<file path="config.mk">
export PLATFORM = asap7
export DESIGN_NAME = sprite_raster_engine
export DESIGN_NICKNAME = d
export VERILOG_FILES = /design/src/rtl/sprite_pkg.sv /design/src/rtl/sprite_hit.sv /design/src/rtl/sprite_raster_engine.sv
export SDC_FILE = /design/constraint.sdc
export NUM_CORES = 1
export LEC_CHECK = 0
export ABC_AREA = 1
export BUFFER_PORTS_ARGS = -buffer_cell BUFx4_ASAP7_75t_R
export CORE_AREA = 0.8 0.8 23.2 32.3
export CORNER = BC
export DETAILED_ROUTE_END_ITERATION = 7
export DIE_AREA = 0 0 24 33.1
export PLACE_DENSITY_LB_ADDON = 0.05
export SETUP_SLACK_MARGIN = 2.0
export SLEW_MARGIN = 25
export SYNTH_ARGS = -nofsm -noshare
export SYNTH_HDL_FRONTEND = slang
export SYNTH_HIERARCHICAL = 1
export SYNTH_MINIMUM_KEEP_SIZE = 0
export SYNTH_SLANG_ARGS = --single-unit
</file>
<file path="constraint.sdc">
# times in ps, capacitances in fF
create_clock -name clock -period 600 [get_ports clock]
set_input_delay 30 -clock clock [delete_from_list [all_inputs] [get_ports clock]]
set_output_delay 30 -clock clock [all_outputs]
set_load 2 [all_outputs]
</file>
<file path="src/rtl/sprite_pkg.sv">
// Shared shape codes and 3x3 shape masks for the sprite raster engine.
// Mask bit 8 is the top-left cell, row-major, so bit 0 is bottom-right.
package sprite_pkg;

   localparam int SHAPE_W = 3;

   typedef enum logic [SHAPE_W-1:0] {
      SHAPE_UP    = 3'd0,
      SHAPE_RIGHT = 3'd1,
      SHAPE_DOWN  = 3'd2,
      SHAPE_LEFT  = 3'd3,
      SHAPE_POINT = 3'd4,
      SHAPE_BLOCK = 3'd5
   } shape_e;

   localparam logic [8:0] MASK_UP    = 9'b010_111_101;
   localparam logic [8:0] MASK_RIGHT = 9'b110_011_110;
   localparam logic [8:0] MASK_DOWN  = 9'b101_111_010;
   localparam logic [8:0] MASK_LEFT  = 9'b011_110_011;
   localparam logic [8:0] MASK_POINT = 9'b000_010_000;
   localparam logic [8:0] MASK_BLOCK = 9'b111_111_111;

   // Unused codes 6 and 7 fall back to a single point.
   function automatic logic [8:0] shape_mask(input logic [SHAPE_W-1:0] code);
      case (code)
         SHAPE_UP:    return MASK_UP;
         SHAPE_RIGHT: return MASK_RIGHT;
         SHAPE_DOWN:  return MASK_DOWN;
         SHAPE_LEFT:  return MASK_LEFT;
         SHAPE_BLOCK: return MASK_BLOCK;
         default:     return MASK_POINT;
      endcase
   endfunction

endpackage

</file>
<file path="src/rtl/sprite_hit.sv">
// Combinational cover test of one pixel against one 3x3 sprite.
// Offsets are formed one bit wider than the coordinates so edges clip instead of wrapping.
module sprite_hit
   import sprite_pkg::*;
#(
   parameter int X_W = 8,
   parameter int Y_W = 7
) (
   input  logic [X_W-1:0]     pix_x,
   input  logic [Y_W-1:0]     pix_y,
   input  logic [X_W-1:0]     cx,
   input  logic [Y_W-1:0]     cy,
   input  logic [SHAPE_W-1:0] shape,
   input  logic               valid,
   output logic               hit
);

   localparam logic signed [X_W:0] ONE_X = {{X_W{1'b0}}, 1'b1};
   localparam logic signed [Y_W:0] ONE_Y = {{Y_W{1'b0}}, 1'b1};

   logic signed [X_W:0] dx;
   logic signed [Y_W:0] dy;
   logic signed [X_W:0] dx_off;
   logic signed [Y_W:0] dy_off;
   logic                in_x;
   logic                in_y;
   logic [3:0]          idx;
   logic [8:0]          mask;

   assign dx     = $signed({1'b0, pix_x}) - $signed({1'b0, cx});
   assign dy     = $signed({1'b0, pix_y}) - $signed({1'b0, cy});
   // Offset by one so the 3x3 window maps to 0..2 in the low two bits.
   assign dx_off = dx + ONE_X;
   assign dy_off = dy + ONE_Y;
   assign in_x   = (dx_off[X_W:2] == '0) && (dx_off[1:0] != 2'b11);
   assign in_y   = (dy_off[Y_W:2] == '0) && (dy_off[1:0] != 2'b11);
   assign idx    = ({2'b00, dy_off[1:0]} * 4'd3) + {2'b00, dx_off[1:0]};
   assign mask   = shape_mask(shape);
   assign hit    = valid && in_x && in_y && mask[4'd8 - idx];

endmodule

</file>
<file path="src/rtl/sprite_raster_engine.sv">
// Raster scan renderer: counter, per-sprite cover stage, priority/colour stage with
// per-frame collision reporting against sprite 0. Sprite inputs are shadowed per frame.
module sprite_raster_engine
   import sprite_pkg::*;
#(
   parameter int H_RES     = 160,
   parameter int V_RES     = 120,
   parameter int X_W       = 8,
   parameter int Y_W       = 7,
   parameter int NUM_SPR   = 8,
   parameter int COLOUR_W  = 3,
   parameter int BG_COLOUR = 0
) (
   input  logic                          clock,
   input  logic                          resetn,
   input  logic                          enable,
   input  logic [NUM_SPR-1:0]            spr_valid,
   input  logic [NUM_SPR*X_W-1:0]        spr_x,
   input  logic [NUM_SPR*Y_W-1:0]        spr_y,
   input  logic [NUM_SPR*SHAPE_W-1:0]    spr_shape,
   input  logic [NUM_SPR*COLOUR_W-1:0]   spr_colour,
   output logic [X_W-1:0]                x,
   output logic [Y_W-1:0]                y,
   output logic [COLOUR_W-1:0]           colour,
   output logic                          plot,
   output logic                          frame_done,
   output logic [NUM_SPR-1:0]            coll
);

   localparam logic [X_W-1:0]      X_LAST = X_W'(H_RES - 1);
   localparam logic [Y_W-1:0]      Y_LAST = Y_W'(V_RES - 1);
   localparam logic [COLOUR_W-1:0] BG     = COLOUR_W'(BG_COLOUR);

   logic [X_W-1:0]                x_cnt;
   logic [Y_W-1:0]                y_cnt;
   logic                          latch;
   logic                          last_p0;

   logic [NUM_SPR-1:0]            sh_valid;
   logic [NUM_SPR*X_W-1:0]        sh_x;
   logic [NUM_SPR*Y_W-1:0]        sh_y;
   logic [NUM_SPR*SHAPE_W-1:0]    sh_shape;
   logic [NUM_SPR*COLOUR_W-1:0]   sh_colour;

   logic [NUM_SPR-1:0]            eff_valid;
   logic [NUM_SPR*X_W-1:0]        eff_x;
   logic [NUM_SPR*Y_W-1:0]        eff_y;
   logic [NUM_SPR*SHAPE_W-1:0]    eff_shape;
   logic [NUM_SPR-1:0]            cover_p0;

   logic [X_W-1:0]                x_p1;
   logic [Y_W-1:0]                y_p1;
   logic [NUM_SPR-1:0]            cover_p1;
   logic                          vld_p1;
   logic                          last_p1;

   logic [COLOUR_W-1:0]           win_colour;
   logic [NUM_SPR-1:1]            hit_p1;
   logic [NUM_SPR-1:1]            acc;
   logic [NUM_SPR-1:1]            acc_next;
   logic                          last_p2;

   // Stage 0: raster counter and frame-start shadow latch
   assign latch   = enable && (x_cnt == '0) && (y_cnt == '0);
   assign last_p0 = (x_cnt == X_LAST) && (y_cnt == Y_LAST);

   always_ff @(posedge clock or negedge resetn) begin
      if (!resetn) begin
         x_cnt <= '0;
         y_cnt <= '0;
      end else if (enable) begin
         if (x_cnt == X_LAST) begin
            x_cnt <= '0;
            y_cnt <= (y_cnt == Y_LAST) ? '0 : y_cnt + Y_W'(1);
         end else begin
            x_cnt <= x_cnt + X_W'(1);
         end
      end
   end

   always_ff @(posedge clock or negedge resetn) begin
      if (!resetn) begin
         sh_valid  <= '0;
         sh_x      <= '0;
         sh_y      <= '0;
         sh_shape  <= '0;
         sh_colour <= '0;
      end else if (latch) begin
         sh_valid  <= spr_valid;
         sh_x      <= spr_x;
         sh_y      <= spr_y;
         sh_shape  <= spr_shape;
         sh_colour <= spr_colour;
      end
   end

   // Pixel (0,0) is evaluated on the latch cycle itself, so it must see the incoming values.
   assign eff_valid = latch ? spr_valid : sh_valid;
   assign eff_x     = latch ? spr_x     : sh_x;
   assign eff_y     = latch ? spr_y     : sh_y;
   assign eff_shape = latch ? spr_shape : sh_shape;

   for (genvar i = 0; i < NUM_SPR; i++) begin : g_spr
      sprite_hit #(.X_W(X_W), .Y_W(Y_W)) u_hit (
         .pix_x (x_cnt),
         .pix_y (y_cnt),
         .cx    (eff_x[i*X_W +: X_W]),
         .cy    (eff_y[i*Y_W +: Y_W]),
         .shape (eff_shape[i*SHAPE_W +: SHAPE_W]),
         .valid (eff_valid[i]),
         .hit   (cover_p0[i])
      );
   end

   // Stage 1: registered cover bits
   always_ff @(posedge clock or negedge resetn) begin
      if (!resetn) begin
         vld_p1  <= 1'b0;
         last_p1 <= 1'b0;
      end else begin
         vld_p1  <= enable;
         last_p1 <= last_p0;
      end
   end

   always_ff @(posedge clock) begin
      x_p1     <= x_cnt;
      y_p1     <= y_cnt;
      cover_p1 <= cover_p0;
   end

   always_comb begin
      win_colour = BG;
      for (int i = NUM_SPR - 1; i >= 0; i--) begin
         if (cover_p1[i]) win_colour = sh_colour[i*COLOUR_W +: COLOUR_W];
      end
   end

   assign hit_p1   = cover_p1[NUM_SPR-1:1] & {(NUM_SPR-1){cover_p1[0]}};
   assign acc_next = acc | hit_p1;

   // Stage 2: pixel outputs, collision accumulator, end-of-frame report
   always_ff @(posedge clock or negedge resetn) begin
      if (!resetn) begin
         x          <= '0;
         y          <= '0;
         colour     <= BG;
         plot       <= 1'b0;
         last_p2    <= 1'b0;
         frame_done <= 1'b0;
         acc        <= '0;
         coll       <= '0;
      end else begin
         x          <= x_p1;
         y          <= y_p1;
         colour     <= win_colour;
         plot       <= vld_p1;
         last_p2    <= vld_p1 && last_p1;
         frame_done <= last_p2;
         if (vld_p1) begin
            if (last_p1) begin
               coll <= {acc_next, |acc_next};
               acc  <= '0;
            end else begin
               acc  <= acc_next;
            end
         end
      end
   end

endmodule

</file>
# Yosys cells after proc, flatten, opt, wreduce, memory -nomap -nowiden
# Cells that the tools add are included.
# classes
add_sub_neg	50
n_mux	39
n_lt_le_gt_ge	8
bitwise_logic	2
n_reduce_logical	73
mul	8
eq_ne	50
# ops
op	n
one-hot mux 9 bit (5 select lines)	8
adder 9 x 2 -> 9 bit (second input constant)	8
subtractor 8 x 8 -> 9 bit	8
adder 8 x 2 -> 8 bit (second input constant)	8
2-to-1 mux 64 bit	1
subtractor 7 x 7 -> 8 bit	8
zero test 7 bit	9
2-to-1 mux 56 bit	1
equality test 3 x 2 -> 1 bit (second input constant)	16
zero test 6 bit	8
logical AND 1 bit	44
less-than comparator 4 x 5 -> 1 bit (second input constant)	8
adder 4 x 2 -> 4 bit	8
binary-select mux 1 bit (select 4 bit)	8
multiplier 2 x 2 -> 4 bit (second input constant)	8
!= test 2 bit (second input constant)	16
subtractor 4 bit (first input constant)	8
equality test 3 x 1 -> 1 bit (second input constant)	8
equality test 3 bit (second input constant)	8
zero test 3 bit	8
2-to-1 mux 24 bit	1
2-to-1 mux 3 bit	8
2-to-1 mux 8 bit	2
2-to-1 mux 7 bit	2
10 further kinds	18
# totals
input_bits	179
out_inout_bits	28
wordCells	250
regBits	252

# Logic depth before layout (Yosys ltp)
# Gate-level depths: netlist of run 1.
# logic_depth
ltp_word	12
ltp_mapped	25

# By module
# The synthesis of run 1 kept the hierarchy.
# by_module_without_submodules
mod	area_per_inst_um2	cells_each	seq_area_each_um2	instances
sprite_raster_engine	174.916	1226	93.516	1
sprite_hit	21.491	212	0.000	8

# Worst setup path before layout of run 1
# Ideal clock, no wire load.
# synth_timing
path_type	reg2reg
from	register x_cnt[5]
to	register cover_p1[7]
t_arrival_ps	393.1
required_ps	584.7
path_buffers	3
setup_slack_ps	191.6
path_stages_with_launch	26
cell_sequence	DFFASRHQNx1 > AND2x2 > AND2x2 > NAND2x1 > OR2x2 > BUFx6f > BUFx12f > BUFx12f > OAI21x1 > XNOR2x1 > INVx1 > AND2x2 > INVx1 > FAx1 > NOR2x1 > AND2x2 > OAI21x1 > NOR2x1 > OAI21x1 > NOR2x1 > NAND2x1 > NOR2x1 > NAND3x1 > NOR2x1 > NAND3x1 > NOR2x2
# synth_via
elab_chain_len	12
elab_cells_between_ends	31
classes_between	add/sub: 6; mul: 1; eq/ne: 6; mux: 7; reduce/logical: 11
# synth_rtl
element	line_no	source
start: declaration	sprite_raster_engine.sv:34	logic [X_W-1:0] x_cnt;
start signal: assignment	sprite_raster_engine.sv:76	x_cnt <= x_cnt + X_W'(1);
zero test 8 bit (*)	sprite_raster_engine.sv:64	assign latch = enable && (x_cnt == '0) && (y_cnt == '0);
logical AND 1 bit (*) (2 in a row)	sprite_raster_engine.sv:64	
2-to-1 mux 56 bit (*)	-	
named net eff_y[50]	sprite_raster_engine.sv:47	logic [NUM_SPR*Y_W-1:0] eff_y;
subtractor 7 x 7 -> 8 bit (*)	sprite_hit.sv:31	assign dy = $signed({1'b0, pix_y}) - $signed({1'b0, cy});
adder 8 x 2 -> 8 bit (*)	sprite_hit.sv:34	assign dy_off = dy + ONE_Y;
multiplier 2 x 2 -> 4 bit	sprite_hit.sv:37	assign idx = ({2'b00, dy_off[1:0]} * 4'd3) + {2'b00, dx_off[1:0]};
adder 4 x 2 -> 4 bit	sprite_hit.sv:37	
subtractor 4 bit	sprite_hit.sv:39	assign hit = valid && in_x && in_y && mask[4'd8 - idx];
binary-select mux 1 bit (select 4 bit)	sprite_hit.sv:39	
2-to-1 mux 1 bit (not written as such)	sprite_hit.sv:39	
logical AND 1 bit (*)	sprite_hit.sv:39	
named net cover_p0[7]	sprite_raster_engine.sv:49	logic [NUM_SPR-1:0] cover_p0;
end signal: assignment	sprite_raster_engine.sv:129	cover_p1 <= cover_p0;
end: declaration	sprite_raster_engine.sv:53	logic [NUM_SPR-1:0] cover_p1;
# Mark *: on every way through the listed nets, which the timed path passes. The rest lies on a longest branch. The select of a mux whose other input is x is not followed.
# A chain may end at the register's enable or synchronous reset.

# Worst setup path in the final report of run 1
# layout_timing
from	register y_cnt[4]
to	register cover_p1[3]
# layout_via
elab_cells_between_ends	30
classes_between	add/sub: 6; mul: 1; eq/ne: 6; mux: 7; reduce/logical: 10
# layout_lines
element	line_no	source
start: declaration	sprite_raster_engine.sv:35	logic [Y_W-1:0] y_cnt;
start signal: assignment	sprite_raster_engine.sv:74	y_cnt <= (y_cnt == Y_LAST) ? '0 : y_cnt + Y_W'(1);
zero test 7 bit (*)	sprite_raster_engine.sv:64	
logical AND 1 bit (*)	sprite_raster_engine.sv:64	
2-to-1 mux 64 bit (*)	-	
named net eff_x[24]	sprite_raster_engine.sv:46	logic [NUM_SPR*X_W-1:0] eff_x;
subtractor 8 x 8 -> 9 bit (*)	sprite_hit.sv:30	assign dx = $signed({1'b0, pix_x}) - $signed({1'b0, cx});
adder 9 x 2 -> 9 bit (*)	sprite_hit.sv:33	assign dx_off = dx + ONE_X;
adder 4 x 2 -> 4 bit (tied with other cells)	sprite_hit.sv:37	
subtractor 4 bit / logical AND 1 bit (equally long branches)	sprite_hit.sv:39, sprite_hit.sv:35	
binary-select mux 1 bit (select 4 bit) / logical AND 1 bit (equally long branches)	sprite_hit.sv:39	
2-to-1 mux 1 bit (not written as such) / logical AND 1 bit (equally long branches)	sprite_hit.sv:39	
logical AND 1 bit (*)	sprite_hit.sv:39	
named net cover_p0[3]	sprite_raster_engine.sv:49	
# Marks and branches as above.

==> impl_metrics.yaml, run 1 <==
run_status:
  status: "complete, no violations"
timing:
  period_needed_ps: 475
  finClkSkew_ps: 7.85
  worst_slew_pin_slew_ps: 199
  timing.fmax_mhz: 2110
  min_period_over_period: 0.791
  rsz0062_at_grt: "no"
  maxSlewViolCount: 0
  setup_tns_ps: 0
  slew-limit-headroom: 0.378
  hold_viol: 0
  setup_viol: 0
critical_path:
  cp.arrival_ps: 531
  path_max_fanout: 66
  cp-start-kind: "flip-flop"
  crit_type: "flip-flop to flip-flop"
  crit_slowest_cell: "DFFASRHQNx1"
  critPathTopFamily: "simple AND/OR/NAND/NOR gates"
  crit_buf_inv: 3
  required_ps: 657
  critPathCaptureType: "flip-flop"
  path_cells: "AND4x1, NAND2x2, BUFx6f, BUFx3, OAI21x1, OAI21x1, INVx1, NAND2x2, OR2x2, FAx1, NOR2x1, AND2x2, OAI21x1, NOR2x1, OAI21x1, NOR2x1, NAND2x1, NOR2x1, NAND3x1, NOR2x1, NAND3x1, NOR2x2"
  cpMostUsedCell: "NOR2x1"
  max_stage_delay_ps: 57
yosys:
  avgSynthCellArea_um2: 0.119
  netlist_area_um2: 347
  yosysSeqAreaShare: 0.270
  synthFlopType: "DFFASRHQNx1"
  synth_most_common_cell: "INVx1"
  synth_area_leaders: "DFFASRHQNx1, OAI21x1, INVx1"
  yosysTopAreaCellShare: 0.250
  yosys.area.top_type: "DFFASRHQNx1"
  synth_top_cells_by_count: "INVx1, OAI21x1, NOR2x1, NAND2x1, DFFASRHQNx1"
  yosysUniqueCellTypes: 36
  yosys_warnings: 40
  syn_inst: 2922
  async_flop_share: 0.909
  ys_seq_elements: 252
place:
  dp_cells: 3546
  hpwl_mm: 5.39
  routabilityCongestion: 0.564
  io_buffers: 206
pwr:
  p_per_area_nw_per_um2: 8700
  ir_worst_vdd_uv: 3190
  total_leakage_power_nw: 251
route:
  via_per_inst: 6.33
  totalWireLength_mm: 7.21
  antenna_left: 0
  drtPass1Iterations: 4
  vias: 24888
  drtIter0Drc: 310
  drc_errors: 0
  routedWlPerCell_um: 1.83
final_layout:
  drive_gt1_frac: 0.285
  antenna_cells: 0
  area_growth_pct: 19.1
  multi_input_area_um2: 213
  fin_util: 0.590
  register_area_um2: 93.5
  stdcell_count: 3932
  fin_nets: 3885
  fillCellCount: 3932
floorplanning:
  die_height_um: 33.1
  rows: 116
  core_um2: 700
  die-area_um2: 794
  io_pins: 207
  initial_core_util: 0.495
  fp.dieW_um: 24
clocking:
  cts_buffers: 16
  cts_setup_buffers: 0
  htreeDepth: 1
  clk_pin_slew_worst_paths_ps: 16
  cts_tree: "built"
  cts_max_path_buffers: 3
  clock_latency_ps: 68
  ctsRootBufferMaster: "BUFx8"
  cts_sinks: 252
global_routing:
  grt.total_usage: 0.112
  grt_first_pass_wirelength_mm: 11.8
  grt-ovfl-total: 0
  grt_pass1_vias: 24496
  grt_max_degree: 87
min_path:
  hp-class: "input pin to flip-flop"
job:
  cap_violations: 0
through the flow:
stage	hold slack, ps	area, um2	power, W	worst slack [ps]
after CTS	0.237	413	0.00362	132
final	3.35	413	0.00359	125
after global routing	0.228	413	0.00375	105
after floorplan	13.1	357	0.00280	192
after global placement	27.9	380	0.00303	128
after detailed placement	28.0	380	0.00306	128
registers in the layout, summed over array words and instances, names as in the netlist, 7 cells and up:
register,cells
x,8
sh_shape,24
cover_p1,8
y_p1,7
sh_y,56
sh_x,64
x_cnt,8
acc,7
coll,8
x_p1,8
y_cnt,7
sh_colour,24
sh_valid,8
y,7
logic make-up after synthesis:
| group | Yosys count | synth area share |
|---|---|---|
| other cells | 1 | 0.000126 |
| xor+xnor | 287 | 0.134 |
| flops | 252 | 0.270 |
| buf+inv | 806 | 0.115 |
| compound gates | 763 | 0.250 |
| simple gates | 781 | 0.215 |
| fa+ha+maj | 32 | 0.0155 |
tightest hold or removal path: stages:
cell	delay, ps
BUFx2	11
BUFx4	17
BUFx2	13
INVx1	6
OAI21x1	7
path summary, 6_finish.rpt:
| path | start | to | slack, ps | cells past startpoint |
|---|---|---|---|---|
| setup / recovery | y_cnt[4] | cover_p1[3] | 125 | 22 |
| hold / removal | spr_colour[7] | sh_colour[7] | 3 | 5 |
| setup reg to reg | y_cnt[4] | cover_p1[3] | 125 | 22 |
| hold reg to reg | x_p1[6] | x[6] | 24 | 1 |
| max in group asynchronous | resetn | sh_shape[6] | 497 | 5 |
| min in group asynchronous | resetn | sh_x[34] | 10 | 4 |
power breakdown:
| group | total [W] | leakage (nW) | internal (W) | switching [W] |
|---|---|---|---|---|
| clock | 0.000511 | 5.91 | 0.000264 | 0.000247 |
| combinational | 0.00263 | 218 | 0.00116 | 0.00147 |
| sequential | 0.000452 | 26.8 | 0.000434 | 0.0000182 |
cell usage in the layout (no fill, tap or decap), types with 10 or more instances in the layout:
master,n
AND2x2,62
NAND3x1,42
BUFx2,359
AO21x1,74
XOR2x2,166
NOR3x1,11
BUFx16f,14
NAND2x1,279
NOR2x1,293
AOI21x1,161
BUFx3,12
OAI21x1,466
TIEHIx1,229
MAJx2,16
XNOR2x2,89
FAx1,16
INVx1,726
BUFx6f,10
NOR2x2,16
OA21x2,46
DFFHQNx1,23
XOR2x1,24
NAND2x2,19
INVx3,10
AND3x1,27
BUFx4,205
DFFASRHQNx1,229
layout make-up:
cell class / count / share of cell area
timing repair buffer: 586 / 0.121
tie: 229 / 0.0243
clock inverter: 6 / 0.00240
clock buffer: 22 / 0.0135
multi-input combinational: 1863 / 0.517
sequential: 252 / 0.226
inverter: 742 / 0.0794
tap: 232 / 0.0164
what timing repair did:
| action | CTS | global route |
|---|---|---|
| endpoints found under the hold margin | 251 | 0 |
| gates resized for setup | 0 | 0 |
| hold buffers | 356 | 0 |
metal layers:
layer  track usage  wire (um)
M3           0.268       4070
M5          0.0128        101
M6               0          0
M4          0.0118        380
M2           0.241       2650
M7               0          0
Note: power is estimated with default switching activity, not from simulation.
==> inputs of run 2 (changes only) <==
==> constraint.sdc (replaced) <==
# times in ps, capacitances in fF
create_clock -name clock -period 464 [get_ports clock]
set_input_delay 23.2 -clock clock [delete_from_list [all_inputs] [get_ports clock]]
set_output_delay 23.2 -clock clock [all_outputs]
set_load 2 [all_outputs]
==> impl_metrics.yaml, run 2 (synthesis gave the netlist of run 1 again) <==
global_routing:
  grt-ovfl-total: 0
  grt_max_degree: 78
  grt_use_m4: 0.0123
  grt_pass1_vias: 24733
  gr-usage-m3: 0.272
  grt.total_usage: 0.115
  top_usage_layer: "M3"
  grt_use_m2: 0.248
  grt_first_pass_wirelength_mm: 12.1
final_layout:
  drive_gt1_frac: 0.312
  area_growth_pct: 22.3
  register_area_um2: 93.5
  fillCellCount: 3869
  multi_input_area_um2: 213
  layout_common_cells: "INVx1, BUFx2, OAI21x1"
  fin_util: 0.606
  regMostFlops: "sh_x"
  fin_nets: 4030
  final_common_cell: "INVx1"
  reg_top3: "sh_x x64, sh_y x56"
  largest_reg_flops: 64
  antenna_cells: 0
place:
  io_buffers: 206
  hpwl_mm: 5.77
  routabilityCongestion: 0.581
clocking:
  clock_latency_ps: 69
  cts_hold_buf: 473
  cts_buffers: 16
  cts_sinks: 252
  cts_tree: "built"
  cts_setup_buffers: 0
  ctsRootBufferMaster: "BUFx8"
  clk_pin_slew_worst_paths_ps: 15
  cts_resized: 0
  cts_max_path_buffers: 3
  htreeDepth: 1
route:
  routedWlPerCell_um: 1.84
  drc_errors: 0
  via_per_inst: 6.30
  drtPass1Iterations: 4
  drtIter0Drc: 315
  totalWireLength_mm: 7.49
  vias: 25668
  antenna_left: 0
critical_path:
  r2r_slack_ps: 35
  max_stage_delay_ps: 56
  crit_type: "flip-flop to flip-flop"
  critPathCaptureType: "flip-flop"
  regToRegStartpoint: "y_cnt[4]"
  crit_buf_inv: 3
  cp-startpoint: "y_cnt[4]"
  crit_slowest_cell: "DFFASRHQNx1"
  path_max_fanout: 18
  worst-path-stages: 22
  cp-start-kind: "flip-flop"
  cpMostUsedCell: "NOR2x1"
  critPathTopFamily: "simple AND/OR/NAND/NOR gates"
  rr_endpoint: "cover_p1[5]"
  required_ps: 524
  crit_end: "cover_p1[5]"
  ff2ff_path_depth: 22
  path_cells: "AND4x1, NAND2x2, OR2x6, BUFx6f, OAI21x1, XNOR2x1, INVx1, AND2x2, INVx1, FAx1, NOR2x1, AND2x2, OAI21x1, NOR2x1, OAI21x1, NOR2x1, NAND2x1, NOR2x1, NAND3x1, NOR2x1, NAND3x1, NOR2x2"
  cp.arrival_ps: 489
floorplanning:
  die_height_um: 33.1
  fp.dieW_um: 24
  io_pins: 207
  die-area_um2: 794
  core_um2: 700
  initial_core_util: 0.495
  rows: 116
timing:
  timing.fmax_mhz: 2330
  min_period_over_period: 0.924
  slew-limit-headroom: 0.411
  hold_viol: 0
  maxSlewViolCount: 0
  finClkSkew_ps: 7.71
  worst_slew_pin_slew_ps: 188
  setup_tns_ps: 0
  setup_viol: 0
  period_needed_ps: 429
  rsz0062_at_grt: "no"
pwr:
  p_per_area_nw_per_um2: 11100
  total_leakage_power_nw: 261
  ir_worst_vdd_uv: 3810
run_status:
  status: "complete, no violations"
job:
  cap_violations: 0
min_path:
  hp-class: "input pin to flip-flop"
[run 2: changes by cell type in the layout (fill, tap and decap cells not counted), moves of 2 or more]
cell,delta
INVx4,-2
BUFx3,+20
BUFx10,-2
BUFx6f,+7
BUFx12,+2
INVx3,-2
BUFx2,+120
BUFx4f,+2
[run 2: final cells by class]
cell class | instances | area share
Clock buffer | 26 | 0.0148
Clock inverter | 2 | 0.000997
Tap cell | 232 | 0.0159
Timing Repair Buffer | 731 | 0.144
Tie cell | 229 | 0.0236
Sequential cell | 252 | 0.220
Inverter | 742 | 0.0773
Multi-Input combinational cell | 1863 | 0.503
[run 2: report_power, final]
| part | internal, W | switching (W) |
|---|---|---|
| Clock | 0.000376 | 0.000317 |
| Combinational | 0.00152 | 0.00192 |
| Sequential | 0.000561 | 0.0000227 |
| Total | 0.00245 | 0.00226 |
[run 2: worst reg2reg max path, stage delays in order, from the launching register on]
cell         delay, ps
DFFASRHQNx1         56
AND4x1              32
NAND2x2             17
OR2x6               34
BUFx6f              33
OAI21x1             25
XNOR2x1             22
INVx1                9
AND2x2              17
INVx1               11
FAx1                40
NOR2x1              10
AND2x2              18
OAI21x1              6
NOR2x1              10
OAI21x1              7
NOR2x1               9
NAND2x1             11
NOR2x1              10
NAND3x1             11
NOR2x1              11
NAND3x1             14
NOR2x2               8
[run 2: layer usage]
metal | routed length [um] | part of all wire
M2 | 2720 | 0.36
M3 | 4190 | 0.56
M4 | 422 | 0.056
M5 | 162 | 0.022
M6 | 0 | 0
M7 | 0 | 0
[run 2: stage by stage]
stage | power, W | area, um2 | std cells | hold WS [ps] | setup WS, ps
floorplan | 0.00362 | 357 | 3150 | 6.30 | 55.6
global placement | 0.00394 | 383 | 3573 | 27.6 | 44.7
detailed placement | 0.00396 | 383 | 3573 | 27.7 | 37.8
CTS | 0.00474 | 424 | 4074 | 0.0663 | 40.7
global route | 0.00491 | 424 | 4077 | 0.697 | 16.0
finish | 0.00472 | 424 | 4077 | 2.41 | 35.4
[run 2: how the worst min path moves through the flow]
stage / to / from / slack, ps / cells after the start
2_1_floorplan: acc[1] / resetn / 6 / 0
3_3_place_gp: y[1] / y_p1[1] / 28 / 1
3_5_place_dp: x[6] / x_p1[6] / 28 / 1
4_1_cts: sh_x[5] / spr_x[5] / 0.07 / 5
5_1_grt: sh_y[0] / spr_y[0] / 0.7 / 5
6_report: sh_y[16] / spr_y[16] / 2 / 5
==> inputs of run 3 (changes only) <==
--- a/config.mk
+++ b/config.mk
@@ -11,6 +11,7 @@
 export CORNER = BC
 export DETAILED_ROUTE_END_ITERATION = 7
 export DIE_AREA = 0 0 24 33.1
+export GPL_TIMING_DRIVEN = 0
 export PLACE_DENSITY_LB_ADDON = 0.05
 export SETUP_SLACK_MARGIN = 2.0
 export SLEW_MARGIN = 25
==> impl_metrics.yaml, run 3 (synthesis gave the netlist of run 1 again) <==
run_status:
  status: "complete, no violations"
timing:
  finClkSkew_ps: 5.83
  timing.fmax_mhz: 2250
  slew-limit-headroom: 0.325
  period_needed_ps: 445
  min_period_over_period: 0.959
  hold_ws_ps: 3.30
  worst_slew_pin_slew_ps: 216
  rsz0062_at_grt: "no"
  hold_viol: 0
  setup_ws_ps: 19.2
  maxSlewViolCount: 0
  setup_tns_ps: 0
  setup_viol: 0
pwr:
  p_per_area_nw_per_um2: 11000
  ir_worst_vdd_uv: 4150
  total_leakage_power_nw: 269
critical_path:
  path_max_fanout: 10
  required_ps: 527
  r2r_slack_ps: 19
  rr_endpoint: "cover_p1[4]"
  crit_type: "flip-flop to flip-flop"
  cp-start-kind: "flip-flop"
  regToRegStartpoint: "y_cnt[4]"
  cp.arrival_ps: 507
  ff2ff_path_depth: 25
  critPathCaptureType: "flip-flop"
route:
  drtPass1Iterations: 4
  drc_errors: 0
  wl_m3_mm: 4.35
  routedWlPerCell_um: 1.85
  m2_length_mm: 2.71
  vias: 25774
  drtIter0Drc: 316
  wl_m4_um: 399
  antenna_left: 0
  via_per_inst: 6.26
  totalWireLength_mm: 7.61
min_path:
  min_path_cells: 5
  hold_path.startpoint: "spr_x[34]"
  whs_endpoint: "sh_x[34]"
  hp-class: "input pin to flip-flop"
floorplanning:
  rows: 116
  fp.dieW_um: 24
  die_height_um: 33.1
  initial_core_util: 0.495
  die-area_um2: 794
  io_pins: 207
  core_um2: 700
clocking:
  clock_latency_ps: 67
  htreeDepth: 1
  cts_sinks: 252
  cts_max_path_buffers: 3
  ctsRootBufferMaster: "BUFx8"
  cts_tree: "built"
  clk_pin_slew_worst_paths_ps: 14
  cts_buffers: 16
final_layout:
  layout_common_cells: "INVx1, BUFx2, OAI21x1"
  final_common_cell: "INVx1"
  fin_nets: 4068
  drive_gt1_frac: 0.319
  regMostFlops: "sh_x"
  fillCellCount: 3853
  reg_top3: "sh_x x64, sh_y x56"
  area_growth_pct: 23.8
  largest_reg_flops: 64
  design_area_um2: 429
  antenna_cells: 0
  multi_input_area_um2: 213
  register_area_um2: 93.5
global_routing:
  grt_first_pass_wirelength_mm: 12.2
  grt.total_usage: 0.117
  grt-ovfl-total: 0
  grt_max_degree: 89
  grt_pass1_vias: 25289
place:
  place_ws_ps: -16.7
  hpwl_mm: 5.74
  place_area_um2: 386
  routabilityCongestion: 0.578
  io_buffers: 206
job:
  cap_violations: 0
run 3: cell type report:
| class | instances | share of cell area |
|---|---|---|
| well taps | 232 | 0.0158 |
| inverters | 742 | 0.0765 |
| plain buffers | 64 | 0.0172 |
| repair buffers | 705 | 0.138 |
| clock buffers | 25 | 0.0139 |
| clock inverters | 3 | 0.000645 |
| flip-flops and latches | 252 | 0.218 |
| multi-input cells | 1863 | 0.497 |
| tie cells | 229 | 0.0233 |
run 3: per-stage QoR:
| step | total power, W | utilization | instances |
|---|---|---|---|
| finish | 0.00471 | 0.613 | 4115 |
| detailed placement | 0.00396 | 0.551 | 3592 |
| global placement | 0.00394 | 0.549 | 3588 |
| floorplan | 0.00362 | - | 3150 |
| CTS | 0.00472 | 0.610 | 4100 |
| global route | 0.00491 | 0.613 | 4115 |
run 3: where the power goes:
group          leakage [nW]  internal, W  total, W  switching (W)
logic                   237      0.00155   0.00347        0.00192
registers              26.8     0.000561  0.000581      0.0000193
clock network          5.99     0.000356  0.000667       0.000311
total                   269      0.00247   0.00471        0.00225
run 3: worst max-delay path: stages, from the launching register on:
cell and delay (ps):
DFFASRHQNx1 39, BUFx3 18, AND4x1 29, NAND2x2 15, OR2x2 21, BUFx6f 15
BUFx12f 18, BUFx12f 22, OAI21x1 16, XNOR2x1 22, INVx1 10, AND2x2 18
INVx1 10, FAx1 43, NOR2x1 11, AND2x2 18, OAI21x1 6, NOR2x1 10
OAI21x1 7, NOR2x1 9, NAND2x1 11, NOR2x1 10, NAND3x1 11, NOR2x1 11
NAND3x1 16, NOR2x2 10
run 3: routing by layer:
layer  global-route usage  vias to the layer above  part of all wire
M7                      0                        -                 0
M5                 0.0172                        0             0.020
M3                  0.284                      948              0.57
M2                  0.245                    14201              0.36
M6                      0                        0                 0
M4                 0.0113                      132             0.052
M1                      -                    10493                 -
run 3: what timing repair did:
action,4_1_cts,5_1_grt
pin swaps,0,4
endpoints found under the setup margin,8,7
setup buffers,0,10
hold endpoints to repair,248,0
hold buffers,480,0
run 3: how the worst max path moves through the flow:
stage	startpoint	to	slack, ps
final	y_cnt[4]	cover_p1[4]	19
after global routing	x_cnt[6]	cover_p1[6]	2
after CTS	y_cnt[4]	cover_p1[5]	4
after detailed placement	x_cnt[0]	cover_p1[1]	-17
after global placement	x_cnt[5]	cover_p1[1]	-15
after floorplan	x_cnt[5]	cover_p1[7]	56
